`src/rtl/gpmc_sync_master_pkg.sv`:
```
// gpmc_sync_master_pkg: shared state encoding, idle strobe levels and helpers for the GPMC sync master
package gpmc_sync_master_pkg;

    typedef enum logic [2:0] {
        S_IDLE  = 3'd0,
        S_START = 3'd1,
        S_ADDR  = 3'd2,
        S_WDATA = 3'd3,
        S_RDATA = 3'd4,
        S_END   = 3'd5
    } state_t;

    localparam logic CSN_IDLE  = 1'b1;
    localparam logic ADVN_IDLE = 1'b1;
    localparam logic WEIN_IDLE = 1'b1;
    localparam logic OEN_IDLE  = 1'b1;

    function automatic int max2(input int a, input int b);
        return (a > b) ? a : b;
    endfunction

endpackage

```
`src/rtl/gpmc_sync_master_clk_phase.sv`:
```
// gpmc_sync_master_clk_phase: divides clk by two into gpmc_clk and flags the rising (tick) and falling edges
module gpmc_sync_master_clk_phase (
    input  logic i_clk,
    input  logic i_rst,
    output logic o_gpmc_clk,
    output logic o_tick,
    output logic o_fall
);

    logic r_phase;

    // Free-running phase toggle; the register itself is the bus clock
    always_ff @(posedge i_clk or posedge i_rst) begin
        if (i_rst) r_phase <= 1'b0;
        else       r_phase <= ~r_phase;
    end

    assign o_gpmc_clk = r_phase;
    assign o_tick     = ~r_phase;
    assign o_fall     = r_phase;

endmodule

```
`src/rtl/gpmc_sync_master.sv`:
```
// gpmc_sync_master: turns single host read/write requests into multiplexed synchronous GPMC bus cycles
module gpmc_sync_master
    import gpmc_sync_master_pkg::*;
#(
    parameter int ADDR_WIDTH = 4,
    parameter int DATA_WIDTH = 16,
    parameter int WR_HOLD    = 4,
    parameter int RD_WAIT    = 4
) (
    input  logic                  i_clk,
    input  logic                  i_rst,
    input  logic                  i_req_valid,
    output logic                  o_req_ready,
    input  logic                  i_req_write,
    input  logic [ADDR_WIDTH-1:0] i_req_addr,
    input  logic [DATA_WIDTH-1:0] i_req_wdata,
    output logic                  o_rsp_valid,
    output logic [DATA_WIDTH-1:0] o_rsp_rdata,
    output logic                  o_gpmc_clk,
    output logic                  o_gpmc_csn,
    output logic                  o_gpmc_advn,
    output logic                  o_gpmc_wein,
    output logic                  o_gpmc_oen,
    output logic [DATA_WIDTH-1:0] o_gpmc_ad_out,
    output logic                  o_gpmc_ad_oe,
    input  logic [DATA_WIDTH-1:0] i_gpmc_ad_in
);

    localparam int CW = $clog2(max2(WR_HOLD, RD_WAIT) + 1);

    logic                  w_tick;
    logic                  w_fall;
    logic                  w_hs;
    logic                  w_cnt_zero;
    state_t                r_state;
    state_t                w_next;
    logic [CW-1:0]         r_cnt;
    logic                  r_write;
    logic [ADDR_WIDTH-1:0] r_addr;
    logic [DATA_WIDTH-1:0] r_wdata;
    logic                  r_ready;
    logic                  r_rsp_valid;
    logic [DATA_WIDTH-1:0] r_rdata;
    logic                  r_csn;
    logic                  r_advn;
    logic                  r_wein;
    logic                  r_oen;
    logic                  r_ad_oe;
    logic [DATA_WIDTH-1:0] r_ad_out;

    gpmc_sync_master_clk_phase u_phase (
        .i_clk      (i_clk),
        .i_rst      (i_rst),
        .o_gpmc_clk (o_gpmc_clk),
        .o_tick     (w_tick),
        .o_fall     (w_fall)
    );

    assign w_hs       = i_req_valid && r_ready;
    assign w_cnt_zero = (r_cnt == '0);

    // Next-state: every bus-phase transition waits for a tick so pins only move as gpmc_clk rises
    always_comb begin
        w_next = r_state;
        case (r_state)
            S_IDLE:           if (w_hs) w_next = S_START;
            S_START:          if (w_tick) w_next = S_ADDR;
            S_ADDR:           if (w_tick) w_next = r_write ? S_WDATA : S_RDATA;
            S_WDATA, S_RDATA: if (w_tick && w_cnt_zero) w_next = S_END;
            S_END:            if (w_tick) w_next = S_IDLE;
            default:          w_next = S_IDLE;
        endcase
    end

    // State register
    always_ff @(posedge i_clk or posedge i_rst) begin
        if (i_rst) r_state <= S_IDLE;
        else       r_state <= w_next;
    end

    // Request fields are captured only on the handshake, so later changes on req_* are ignored
    always_ff @(posedge i_clk or posedge i_rst) begin
        if (i_rst) begin
            r_write <= 1'b0;
            r_addr  <= '0;
            r_wdata <= '0;
        end else if (w_hs) begin
            r_write <= i_req_write;
            r_addr  <= i_req_addr;
            r_wdata <= i_req_wdata;
        end
    end

    // Hold counter: loaded when ADDR ends, counts data-phase gpmc cycles down to zero
    always_ff @(posedge i_clk or posedge i_rst) begin
        if (i_rst)
            r_cnt <= '0;
        else if (r_state == S_ADDR && w_tick)
            r_cnt <= r_write ? CW'(WR_HOLD - 1) : CW'(RD_WAIT - 1);
        else if ((r_state == S_WDATA || r_state == S_RDATA) && w_tick && !w_cnt_zero)
            r_cnt <= r_cnt - 1'b1;
    end

    // Bus pins registered from the next state; ad_oe drops on the same edge oen falls
    always_ff @(posedge i_clk or posedge i_rst) begin
        if (i_rst) begin
            r_csn    <= CSN_IDLE;
            r_advn   <= ADVN_IDLE;
            r_wein   <= WEIN_IDLE;
            r_oen    <= OEN_IDLE;
            r_ad_oe  <= 1'b0;
            r_ad_out <= '0;
        end else begin
            r_csn    <= (w_next inside {S_ADDR, S_WDATA, S_RDATA}) ? ~CSN_IDLE : CSN_IDLE;
            r_advn   <= (w_next == S_ADDR)  ? ~ADVN_IDLE : ADVN_IDLE;
            r_wein   <= (w_next == S_WDATA) ? ~WEIN_IDLE : WEIN_IDLE;
            r_oen    <= (w_next == S_RDATA) ? ~OEN_IDLE  : OEN_IDLE;
            r_ad_oe  <= (w_next inside {S_ADDR, S_WDATA});
            r_ad_out <= (w_next == S_ADDR)  ? DATA_WIDTH'(r_addr) :
                        (w_next == S_WDATA) ? r_wdata : '0;
        end
    end

    // Host side: ready mirrors an upcoming IDLE, rsp pulses on END entry, read data sampled mid last RDATA cycle
    always_ff @(posedge i_clk or posedge i_rst) begin
        if (i_rst) begin
            r_ready     <= 1'b0;
            r_rsp_valid <= 1'b0;
            r_rdata     <= '0;
        end else begin
            r_ready     <= (w_next == S_IDLE);
            r_rsp_valid <= (w_next == S_END) && (r_state != S_END);
            if (r_state == S_RDATA && w_fall && w_cnt_zero) r_rdata <= i_gpmc_ad_in;
        end
    end

    assign o_req_ready   = r_ready;
    assign o_rsp_valid   = r_rsp_valid;
    assign o_rsp_rdata   = r_rdata;
    assign o_gpmc_csn    = r_csn;
    assign o_gpmc_advn   = r_advn;
    assign o_gpmc_wein   = r_wein;
    assign o_gpmc_oen    = r_oen;
    assign o_gpmc_ad_oe  = r_ad_oe;
    assign o_gpmc_ad_out = r_ad_out;

endmodule

```
`config.mk`:
```
export PLATFORM = asap7
export DESIGN_NAME = gpmc_sync_master
export DESIGN_NICKNAME = d
export VERILOG_FILES = /design/src/rtl/gpmc_sync_master_pkg.sv /design/src/rtl/gpmc_sync_master_clk_phase.sv /design/src/rtl/gpmc_sync_master.sv
export SDC_FILE = /design/constraint.sdc
export NUM_CORES = 1
export LEC_CHECK = 0
export ABC_AREA = 1
export BUFFER_PORTS_ARGS = -buffer_cell BUFx2_ASAP7_75t_R
export CAP_MARGIN = 25
export CELL_PAD_IN_SITES_DETAIL_PLACEMENT = 0
export CELL_PAD_IN_SITES_GLOBAL_PLACEMENT = 2
export CORE_MARGIN = 1
export CORE_UTILIZATION = 39
export CORNER = TC
export CTS_CLUSTER_DIAMETER = 15
export DETAILED_ROUTE_END_ITERATION = 7
export GPL_TIMING_DRIVEN = 1
export PLACE_DENSITY_LB_ADDON = 0.1
export SLEW_MARGIN = 10
export SYNTH_ARGS = -nofsm -noshare
export SYNTH_HDL_FRONTEND = slang
export SYNTH_HIERARCHICAL = 1
export SYNTH_MINIMUM_KEEP_SIZE = 0
export SYNTH_SLANG_ARGS = --single-unit
```
`constraint.sdc`:
```
# times in ps, capacitances in fF
create_clock -name i_clk -period 635 [get_ports i_clk]
set_input_delay 95.25 -clock i_clk [delete_from_list [all_inputs] [get_ports i_clk]]
set_output_delay 95.25 -clock i_clk [all_outputs]
set_load 0.5 [all_outputs]
```
==> After elaboration in Yosys (flattened, before gate mapping) <==
Cells that the tools add are included.
{ "totals": {"register_bits": 67, "inputBits": 40, "output_inout_bits": 40, "elab_cells": 59} }
{ "op_classes": {"n_addsub": 1, "n_eq_ne": 10, "n_mux": 15, "bitwise": 1, "n_reduce_logical": 17} }
{ "op_table": {"columns": ["op", "n"], "rows": [
  ["16-bit 2-to-1 mux", 2],
  ["3-bit 2-to-1 mux", 8],
  ["3-bit case mux with 5 select lines", 1],
  ["3-bit by 2-bit == test with 1-bit output, second input constant", 4],
  ["3-bit == test, second input constant", 4],
  ["3-bit logical NOT", 3],
  ["1-bit logical AND", 8],
  ["1-bit 2-to-1 mux", 4],
  ["2-bit nonzero test", 2],
  ["3-bit by 1-bit == test with 1-bit output, second input constant", 1],
  ["3-bit != test, second input constant", 1],
  ["3-bit nonzero test", 1],
  ["3-bit by 1-bit subtractor with 3-bit output, second input constant", 1],
  ["2-bit OR reduction", 1],
  ["1-bit logical NOT", 1],
  ["1-bit logical OR", 1],
  ["1-bit inverter", 1]
]} }

==> Logic depth before layout (Yosys ltp) <==
Gate-level depths: netlist (run 1).
{ "logic_depth": {"word_depth": 7, "depth_mapped": 10, "depth_no_buf": 8} }

==> By module <==
The synthesis (run 1) kept the hierarchy.
{ "modules_own_cells": {"columns": ["module", "n_inst", "cells_per_inst", "area_per_inst_um2", "seq_area_each_um2"], "rows": [
  ["gpmc_sync_master", 1, 295, 44.411, 24.640],
  ["gpmc_sync_master_clk_phase", 1, 5, 0.642, 0.379]
]} }

==> Worst setup path after synthesis (run 1) <==
No wires, ideal clock.
{ "synth_timing": {"path_kind": "input port to flip-flop", "startpoint": "input i_req_valid", "endpoint": "register r_ad_out[10] (netlist: o_gpmc_ad_out[10])", "setup_time_ps": 20.9, "arrival_time_ps": 265.9, "t_required_ps": 614.1, "slack_ps": 348.2, "cell_stages": 9, "cell_sequence": "INVx1 > NOR2x1 > NAND3x1 > INVx1 > NOR2x1 > AOI21x1 > INVx3 > BUFx12f > NOR2x2"} }
{ "synth_between": {"elab_chain_len": 6, "word_cells_on_any_way": 7} }
{ "synth_lines": {"columns": ["element", "line_no", "source"], "rows": [
  ["from (decl)", "gpmc_sync_master.sv:12", "input logic i_req_valid,"],
  ["1-bit logical AND (*)", "gpmc_sync_master.sv:59", "assign w_hs = i_req_valid && r_ready;"],
  ["3-bit 2-to-1 mux (*)", "gpmc_sync_master.sv:66", "S_IDLE: if (w_hs) w_next = S_START;"],
  ["3-bit case mux with 5 select lines (*)", "gpmc_sync_master.sv:65", "case (r_state)"],
  ["3-bit by 2-bit == test with 1-bit output", "gpmc_sync_master.sv:120", "(w_next == S_WDATA) ? r_wdata : '0;"],
  ["16-bit 2-to-1 mux", "gpmc_sync_master.sv:120", null],
  ["16-bit 2-to-1 mux (*)", "gpmc_sync_master.sv:119", "r_ad_out <= (w_next == S_ADDR) ? DATA_WIDTH'(r_addr) :"],
  ["to (signal assigned)", "gpmc_sync_master.sv:119", null],
  ["to (decl)", "gpmc_sync_master.sv:49", "logic [DATA_WIDTH-1:0] r_ad_out;"]
]} }
Mark *: on every way between the ends. The rest lies on a longest branch, timed or not.
A chain may end at the register's enable or synchronous reset.

==> Final worst setup path (run 1) <==
{ "layout_timing": {"startpoint": "register u_phase.r_phase (netlist: u_phase/o_fall)", "endpoint": "register r_ad_out[5] (netlist: o_gpmc_ad_out[5])"} }
{ "layout_between": {"elab_chain_len": 7, "word_cells_on_any_way": 11} }
{ "layout_lines": {"columns": ["element", "line_no", "source"], "rows": [
  ["from (decl)", "gpmc_sync_master_clk_phase.sv:10", "logic r_phase;"],
  ["from (signal assigned)", "gpmc_sync_master_clk_phase.sv:15", "else r_phase <= ~r_phase;"],
  ["1-bit inverter", "gpmc_sync_master_clk_phase.sv:19", "assign o_tick = ~r_phase;"],
  ["1-bit logical AND", "gpmc_sync_master.sv:69", "S_WDATA, S_RDATA: if (w_tick && w_cnt_zero) w_next = S_END;"],
  ["3-bit 2-to-1 mux", "gpmc_sync_master.sv:69", null],
  ["3-bit case mux with 5 select lines (*)", "gpmc_sync_master.sv:65", null],
  ["3-bit by 2-bit == test with 1-bit output", "gpmc_sync_master.sv:120", null],
  ["16-bit 2-to-1 mux", "gpmc_sync_master.sv:120", null],
  ["16-bit 2-to-1 mux (*)", "gpmc_sync_master.sv:119", null]
]} }
Marked as above.

==> flow_summary_export.csv, run 1 <==
group,metric,value,unit
status,status,"completed",
setup_path,rr_startpoint,"u_phase/o_fall",
sta,min_period_over_period,51.9,%
sta,tightest_slew,216,ps
setup_path,rr_endpoint,"o_gpmc_ad_out[5]",
layout,multi_input_area,15.6,um^2
layout,drive_above_1_share,31.6,%
die,core,113,um^2
setup_path,cp-end-kind,"flop",
layout,instances_no_fill,528,
synth,yosys.area_share.xor_xnor,0,%
synth,synth_compound_area_share,12.0,%
synth,postSynthCellCount,300,
sta,slew_violations,0,
synth,yosysWarningCount,33,
synth,synth_area,45.1,um^2
power,seqPwrFrac,44.2,%
sta,fin_worst_skew,4.19,ps
layout,area_delta_synth_final,25.6,%
placement,gp_congestion,0.513,
setup_path,slowest_stage,"DFFASRHQNx1",
clocking,cts_hold_buf,0,
clocking,cts_buffer_depth,2,
setup_path,critPathMaxFanout,13,
route,drt-total-wl,781,um
clocking,cts-resized-gates,0,
route,wl_per_cell,1.48,um
placement,portBuffers,79,
power,ir_worst_vdd,0.00290,V
clocking,cts_root_buf,"BUFx4",
power,p_leak,37.3,nW
die,die_w,12.7,um
sta,post-route-min-period,330,ps
power,netSwitchingPower,187,uW
setup_path,rrSetupSlack,305,ps
setup_path,cpPeakStageDelay,102,ps
clocking,cts_setup_buffers,0,
synth,synth_seq_cells,66,
synth,synth_comb_area_leader,"simple AND/OR/NAND/NOR gates",
clocking,h-tree-depth,3,
die,start_util,40.0,%
synth,syn_avg_cell_area,0.150,um^2
synth,synth_area_leader_cell,"DFFASRHQNx1",
grt,grt_start_max_net_pins,49,
setup_path,crit_end,"o_gpmc_ad_out[5]",
route,vias,2827,
clocking,clkTransAtPathRegs,24,ps
route,ant_nets,0,
sta,relSlewSlack,32.6,%
setup_path,path_class,"flop to flop",
grt,overflow,0,
setup_path,startpoint,"u_phase/o_fall",
placement,placedCellCount,512,
setup_path,path_cells,"INVx1 -> NOR2x1 -> INVx1 -> OAI21x1 -> NOR2x1 -> AOI21x1 -> INVx3 -> NOR2x1",
setup_path,reg2reg_depth,8,
synth,synth-simple-area-share,22.7,%
sta,fin_setup_tns,0,ps
power,p_per_area,8490,mW/mm^2
power,power,481,uW
sta,fmax,3.03,GHz
sta,timing.hold.ws,30.7,ps
flow_run,max_cap_viol_count,0,
hold_path,hp-class,"input port to async pin",
die,die_h,12.7,um
route,via_per_inst,5.35,
route,first_iter_violations,60,
clocking,cts_num_sinks,66,
die,num_io_pins,80,
power,internal_power,294,uW
sta,hold_violations,0,
synth,netlist.area_leader.share,55.5,%
layout,antenna_cells,0,
setup_path,worst_ep_arrival_time,373,ps
route,drtPass1Iterations,4,
power,switching_share,38.8,%
clocking,cts_buffers,9,
sta,rsz0062_at_grt,"false",
die,dieArea,162,um^2
synth,ys_types,27,
setup_path,crit_path_start_kind,"flop",
synth,synth-adder-area-share,0,%
setup_path,crit_cells,8,
placement,hpwlAfterDp,571,um
power,power_frac_comb,37.5,%
die,rows,39,
clocking,clock_latency,63,ps
sta,setup_viol,0,
grt,grt_pass1_vias,2609,
setup_path,crit_top_cell,"NOR2x1",
power,pwr-share-clk,18.3,%
route,drc,0,
clocking,cts_tree,"done",
layout,regArea,25.0,um^2
synth,synth_area_leaders,"DFFASRHQNx1 (56%), NOR2x1 (7.2%), NAND2x1 (7.0%)",
grt,grt.total_usage,6.07,%
grt,grt_pass1_wl,1.25,mm
synth,yosysSeqAreaShare,55.5,%
setup_path,cp_top_family,"flip-flops",
layout,final_nets,485,
layout,n_fill_cell,636,
setup_path,required,678,ps
setup_path,critPathBufInv,3,
==> power groups by stage <==
stage,logic [mW],clock network (mW),registers [mW]
6_report,0.180,0.0880,0.212
4_1_cts,0.183,0.0899,0.213
2_1_floorplan,0.151,0,0.208
3_3_place_gp,0.182,0,0.216
3_5_place_dp,0.182,0,0.216
5_1_grt,0.193,0.0946,0.215
==> cells in the mapped netlist, drive strengths merged <==
cell	count
TIEHI	2
NAND3	6
NOR2	49
OA21	17
NAND2	36
AND3	1
AOI21	6
OR4	1
AOI22	1
AND2	5
OR2	2
DFFASRHQN	66
BUF	12
NOR3	2
OAI21	6
INV	65
AO22	1
AO21	21
AOI211	1
==> placed cells by master (no fill, tap or decap), drive strengths merged <==
cell type,n
AND2,5
AND3,1
AO21,21
AO22,1
AOI21,6
AOI211,1
AOI22,1
BUF,92
DFFASRHQN,66
INV,71
NAND2,36
NAND3,6
NOR2,49
NOR3,2
OA21,17
OAI21,6
OR2,2
OR4,1
TIEHI,66
==> final cells by class <==
type | count | share of cell area, %
Sequential cell | 66 | 44.2
Multi-Input combinational cell | 155 | 27.6
Timing Repair Buffer | 82 | 10.6
Inverter | 65 | 5.36
Tie cell | 66 | 5.10
Tap cell | 78 | 4.02
Clock buffer | 10 | 1.98
Clock inverter | 6 | 1.06
==> metrics by stage <==
step | area [um^2] | worst slack [ps] | util (%)
finish | 56.6 | 305 | 50.3
global route | 56.6 | 291 | 50.3
CTS | 56.6 | 306 | 50.3
detailed placement | 54.9 | 306 | 48.7
global placement | 54.9 | 312 | 48.7
floorplan | 47.9 | 286 | -
==> flip-flops by register name, summed over array words and instances (netlist names) <==
| signal | cells |
|---|---|
| r_addr | 4 |
| o_gpmc_csn | 1 |
| o_gpmc_ad_out | 16 |
| o_gpmc_advn | 1 |
| r_state | 3 |
| r_cnt | 3 |
| o_rsp_rdata | 16 |
| r_wdata | 16 |
| o_req_ready | 1 |
| u_phase/o_fall | 1 |
| o_rsp_valid | 1 |
| o_gpmc_wein | 1 |
| o_gpmc_oen | 1 |
| r_write | 1 |
==> cells by family (layout without fill, tap and decap cells) <==
logic type	count (synthesis)	in the layout
simple gates	102	102
compound gates	53	53
other cells	2	66
buf+inv	77	163
flops	66	66
==> layer usage <==
layer  part of all wire [%]  vias to the layer above  routed length, um  global-route usage (%)
M2                       41                     1534                317                    13.8
M1                        -                     1115                  -                       -
M4                      8.7                       44                 68                    2.45
M3                       46                      134                357                    10.9
M6                        0                        0                  0                       0
M5                      4.9                        0                 38                    3.16
M7                        0                        -                  0                       0
==> worst min path at each step <==
stage                   start  slack (ps)        endpoint  depth (start not counted)
2_1_floorplan  u_phase/o_fall          56  u_phase/o_fall                          0
3_5_place_dp         r_cnt[1]          60        r_cnt[1]                          1
3_3_place_gp         r_cnt[1]          60        r_cnt[1]                          1
4_1_cts                 i_rst          29  u_phase/o_fall                          2
6_report                i_rst          31  u_phase/o_fall                          2
5_1_grt                 i_rst          26  u_phase/o_fall                          2
Note: power is estimated with default switching activity, not from simulation.
==> run 2: changes to the inputs <==
--- a/config.mk
+++ b/config.mk
@@ -11,7 +11,7 @@
 export CELL_PAD_IN_SITES_DETAIL_PLACEMENT = 0
 export CELL_PAD_IN_SITES_GLOBAL_PLACEMENT = 2
 export CORE_MARGIN = 1
-export CORE_UTILIZATION = 39
+export CORE_UTILIZATION = 36
 export CORNER = TC
 export CTS_CLUSTER_DIAMETER = 15
 export DETAILED_ROUTE_END_ITERATION = 7
==> constraint.sdc (replaced) <==
# times in ps, capacitances in fF
create_clock -name i_clk -period 340 [get_ports i_clk]
set_input_delay 51 -clock i_clk [delete_from_list [all_inputs] [get_ports i_clk]]
set_output_delay 51 -clock i_clk [all_outputs]
set_load 0.5 [all_outputs]
==> run 2 against run 1 <==
Net effect:
- setup slack worse by 250 ps
- cell count grew 1.7%
- design area rose by 1.2%
- maximum frequency up 14%
- hold slack worse by 26 ps
- sequential share of layout area shrank 0.52 points
- critical path depth fell by 2
- clock skew is 0.59 ps lower
- sequential power is 87% higher
- register-to-register slack worse by 250 ps
- utilization decreased by 3.8 points
- critical path type unchanged
- highest routed layer unchanged
==> flow_summary_export.csv, run 2 (same netlist as run 1, synthesis figures left out) <==
group,metric,value,unit
grt,grt.total_usage,6.12,%
route,ant_nets,0,
clocking,clkTransAtPathRegs,21,ps
setup_path,crit_path_start_kind,"flop",
layout,final_nets,490,
clocking,cts_buffer_depth,2,
sta,rsz0062_at_grt,"false",
clocking,cts_root_buf,"BUFx4",
hold_path,hp-class,"input port to async pin",
setup_path,rr_endpoint,"o_rsp_rdata[6]",
clocking,h-tree-depth,3,
placement,placedCellCount,520,
die,core,123,um^2
setup_path,required,384,ps
route,via_per_inst,5.33,
power,pwr-share-clk,18.6,%
route,wl_per_cell,1.50,um
setup_path,rr_startpoint,"r_state[0]",
route,drtPass1Iterations,4,
sta,fin_setup_tns,0,ps
setup_path,critPathMaxFanout,32,
setup_path,reg2reg_depth,6,
flow_run,max_cap_viol_count,0,
sta,slew_violations,0,
die,die_w,13.2,um
placement,gp_congestion,0.523,
layout,final_cell_mix,"BUFx2 (81), DFFASRHQNx1 (66), TIEHIx1 (66), INVx1 (57), NOR2x1 (37)",
layout,antenna_cells,0,
setup_path,path_class,"flop to flop",
layout,area_delta_synth_final,27.1,%
grt,grt_pass1_vias,2935,
power,internal_power,568,uW
route,route.m3.wl,352,um
die,num_io_pins,80,
layout,drive_above_1_share,32.3,%
power,netSwitchingPower,338,uW
die,dieArea,174,um^2
layout,n_fill_cell,671,
placement,portBuffers,79,
grt,overflow,0,
placement,hpwlAfterDp,599,um
sta,hold_violations,0,
setup_path,rrSetupSlack,52,ps
placement,placed_cell_area,55.4,um^2
die,rows,41,
clocking,cts_buffers,9,
clocking,cts-resized-gates,0,
setup_path,worst_ep_arrival_time,332,ps
grt,grt_start_max_net_pins,43,
sta,tightest_slew,147,ps
power,power_frac_comb,37.7,%
layout,final_common_cell,"BUFx2",
die,die_h,13.2,um
power,seqPwrFrac,43.7,%
route,dr_wl_m4,59,um
sta,relSlewSlack,54.0,%
power,p_leak,38.2,nW
route,wl_m2,338,um
status,status,"completed",
sta,fmax,3.47,GHz
sta,fin_worst_skew,3.60,ps
route,first_iter_violations,50,
grt,grt_pass1_wl,1.37,mm
route,drc,0,
route,drt-total-wl,803,um
setup_path,cp-end-kind,"flop",
sta,timing.hold.ws,4.46,ps
sta,setup_viol,0,
layout,instances_no_fill,537,
layout,design_area,57.3,um^2
clocking,cts_num_sinks,66,
power,ir_worst_vdd,0.00756,V
sta,min_period_over_period,84.8,%
sta,post-route-min-period,288,ps
power,switching_share,37.3,%
route,vias,2860,
die,start_util,36.6,%
clocking,clock_latency,62,ps
power,p_per_area,15800,mW/mm^2
power,power,906,uW
clocking,cts_tree,"done",
## run 2: changes by cell type in the layout (fill, tap and decap cells not counted), sizes merged
cell / previous run / this run
INV: 71 / 68
BUF: 92 / 100
## run 2: per-layer routing
metal  part of all wire [%]  GRT usage (%)
M7                        0              0
M6                        0              0
M5                      6.4           3.66
M4                      7.3           2.28
M3                       44           10.7
M2                       42           13.9
## run 2: worst max path at each step
stage / start / cells past startpoint / end / slack, ps
floorplan: i_rst / 1 / o_gpmc_advn / 35
detailed placement: r_state[2] / 6 / o_gpmc_wein / 48
global placement: r_state[2] / 6 / o_gpmc_wein / 50
finish: r_state[0] / 6 / o_rsp_rdata[6] / 52
global route: r_state[0] / 7 / o_gpmc_ad_out[15] / 39
CTS: r_state[2] / 7 / o_gpmc_ad_out[5] / 51
## run 2: per-stage QoR
step	worst slack, ps	util [%]
4_1_cts	51.3	46.5
5_1_grt	39.4	46.5
6_report	51.8	46.5
2_1_floorplan	34.9	-
3_5_place_dp	48.2	45.0
3_3_place_gp	49.8	45.0
## run 2: worst max-delay path: stages, from the launching register on
cell         delay [ps]
DFFASRHQNx1          94
AND2x2               37
INVx1                14
OR4x1                42
BUFx6f               33
NAND2x1              19
OA21x2               23
## run 2: layout make-up
cell class	instances	area, um^2	share of cell area [%]
tie	66	2.89	5.04
tap	82	2.39	4.18
inverter	65	3.03	5.30
clock inverter	3	0.248	0.433
sequential	66	25.0	43.7
clock buffer	13	1.55	2.70
timing repair buffer	87	6.50	11.4
multi-input combinational	155	15.6	27.3
## run 2: power by group through the flow
stage,clock (mW),sequential [mW],combinational [mW]
after floorplan,0,0.389,0.281
after global placement,0,0.402,0.345
after detailed placement,0,0.403,0.344
after CTS,0.173,0.397,0.346
after global routing,0.180,0.403,0.366
final,0.168,0.396,0.342
## run 2: what timing repair did
| action | CTS | global route |
|---|---|---|
| hold buffers | 1 | 0 |
| endpoints found under the hold margin | 1 | 0 |
| setup buffers | 0 | 0 |
==> run 3: changes to the inputs <==
--- a/config.mk
+++ b/config.mk
@@ -11,7 +11,7 @@
 export CELL_PAD_IN_SITES_DETAIL_PLACEMENT = 0
 export CELL_PAD_IN_SITES_GLOBAL_PLACEMENT = 2
 export CORE_MARGIN = 1
-export CORE_UTILIZATION = 36
+export CORE_UTILIZATION = 33
 export CORNER = TC
 export CTS_CLUSTER_DIAMETER = 15
 export DETAILED_ROUTE_END_ITERATION = 7
==> constraint.sdc (replaced) <==
# times in ps, capacitances in fF
create_clock -name i_clk -period 241 [get_ports i_clk]
set_input_delay 36.15 -clock i_clk [delete_from_list [all_inputs] [get_ports i_clk]]
set_output_delay 36.15 -clock i_clk [all_outputs]
set_load 0.5 [all_outputs]
==> run 3 against run 2 <==
Net effect:
- the flow now finishes with violations (negative setup slack)
- maximum frequency is 10% higher
- largest cell class unchanged
- via count increased by 6.0%
- cell count is 12% higher
- critical endpoint is now o_rsp_rdata[5]
- utilization rose by 1.8 points
==> flow_summary_export.csv, run 3 (same netlist as run 1, synthesis figures left out) <==
group,metric,value,unit
sta,post-route-min-period,261,ps
flow_run,max_cap_viol_count,0,
setup_path,worst_ep_arrival_time,306,ps
clocking,h-tree-depth,3,
route,ant_nets,0,
layout,final_common_cell,"BUFx2",
route,wl_per_cell,1.42,um
layout,final_nets,551,
placement,placedCellCount,543,
setup_path,critPathBufInv,2,
layout,area_delta_synth_final,41.2,%
sta,min_period_over_period,108,%
setup_path,path_class,"flop to flop",
setup_path,required,285,ps
route,vias,3032,
die,num_io_pins,80,
sta,rsz0062_at_grt,"true",
clocking,cts_tree,"done",
die,core,132,um^2
layout,instances_no_fill,600,
route,drtPass1Iterations,3,
route,first_iter_violations,30,
clocking,cts_root_buf,"BUFx4",
sta,tightest_slew,135,ps
sta,fin_setup_tns,-575,ps
setup_path,path_cells,"AND2x2 -> INVx2 -> OR4x1 -> BUFx10 -> NAND2x1 -> OA21x2",
power,p_per_area,22000,mW/mm^2
setup_path,slowest_stage,"DFFASRHQNx1",
power,p_leak,47.6,nW
sta,fmax,3.82,GHz
grt,grt_start_max_net_pins,43,
setup_path,rr_endpoint,"o_rsp_rdata[5]",
setup_path,cpPeakStageDelay,72,ps
layout,drive_above_1_share,41.9,%
die,die_w,13.7,um
sta,hold_violations,0,
power,power,1.40,mW
clocking,cts_buffers,9,
placement,gp_congestion,0.535,
grt,grt_pass1_wl,1.44,mm
die,start_util,34.2,%
clocking,cts_buffer_depth,2,
setup_path,rrSetupSlack,-20,ps
setup_path,crit_path_start_kind,"flop",
route,drc,0,
status,status,"complete, but fails checks",
sta,slew_violations,0,
sta,setup_viol,39,
hold_path,hp-class,"input port to async pin",
placement,portBuffers,79,
sta,timing.hold.ws,4.59,ps
sta,fin_worst_skew,4.56,ps
setup_path,critPathMaxFanout,32,
die,rows,42,
clocking,clock_latency,63,ps
sta,relSlewSlack,57.8,%
grt,grt_pass1_vias,2986,
status,violations,"negative setup slack",
sta,layout_setup_ws,-20.4,ps
clocking,clkTransAtPathRegs,24,ps
setup_path,cp-end-kind,"flop",
route,via_per_inst,5.05,
die,dieArea,187,um^2
setup_path,reg2reg_depth,6,
power,ir_worst_vdd,0.00534,V
placement,hpwlAfterDp,630,um
grt,overflow,0,
setup_path,rr_startpoint,"r_state[0]",
grt,grt.total_usage,5.96,%
setup_path,cp_top_family,"simple AND/OR/NAND/NOR gates",
die,die_h,13.7,um
clocking,cts_num_sinks,66,
layout,final_cell_mix,"BUFx2 (117), DFFASRHQNx1 (66), TIEHIx1 (66), INVx1 (53), NOR2x1 (36)",
layout,antenna_cells,0,
route,drt-total-wl,850,um
[run 3: final cells by class]
class / count / area [um^2]
multi-input cells: 155 / 16.1
fillers: 731 / 68.1
clock inverters: 3 / 0.248
tie cells: 66 / 2.89
flip-flops and latches: 66 / 25.0
repair buffers: 148 / 12.2
clock buffers: 13 / 1.62
well taps: 84 / 2.45
inverters: 65 / 3.13
[run 3: worst min-delay path: stages]
cell and delay (ps):
BUFx2 15, BUFx2 19, BUFx2 20, INVx3 6
[run 3: how the worst max path moves through the flow]
stage | startpoint | end | cells after the start
after floorplan | r_state[1] | o_gpmc_ad_out[10] | 9
after global placement | r_state[0] | o_rsp_valid | 7
after detailed placement | r_state[0] | o_rsp_valid | 7
after CTS | r_state[0] | o_rsp_rdata[8] | 6
after global routing | r_state[0] | o_rsp_rdata[10] | 6
final | r_state[0] | o_rsp_rdata[5] | 6
[run 3: layer usage]
layer  routed length (um)  track usage (%)
M7                      0                0
M5                     38             2.49
M6                      0                0
M4                     46             2.37
M3                    387             10.6
M2                    378             14.1
[run 3: repair_timing]
action,in CTS,in global routing
hold buffers,39,0
endpoints found under the hold margin,38,0
pin swaps,7,5
setup endpoints to repair,40,44
setup buffers,2,1
gates cloned,0,0
gates resized for setup,13,2
[run 3: where the power goes]
group	internal (mW)	switching, mW	leakage [nW]
logic	0.308	0.296	34.8
clock network	0.128	0.120	2.31
registers	0.452	0.0932	10.5
total	0.888	0.509	47.6
[run 3: through the flow]
stage / cell area (um^2) / util (%) / worst slack [ps]
global placement: 58.0 / 44.1 / -15.9
CTS: 63.4 / 48.2 / -16.6
global route: 63.6 / 48.3 / -27.5
detailed placement: 58.0 / 44.1 / -15.0
finish: 63.6 / 48.3 / -20.4
floorplan: 48.2 / - / -33.3
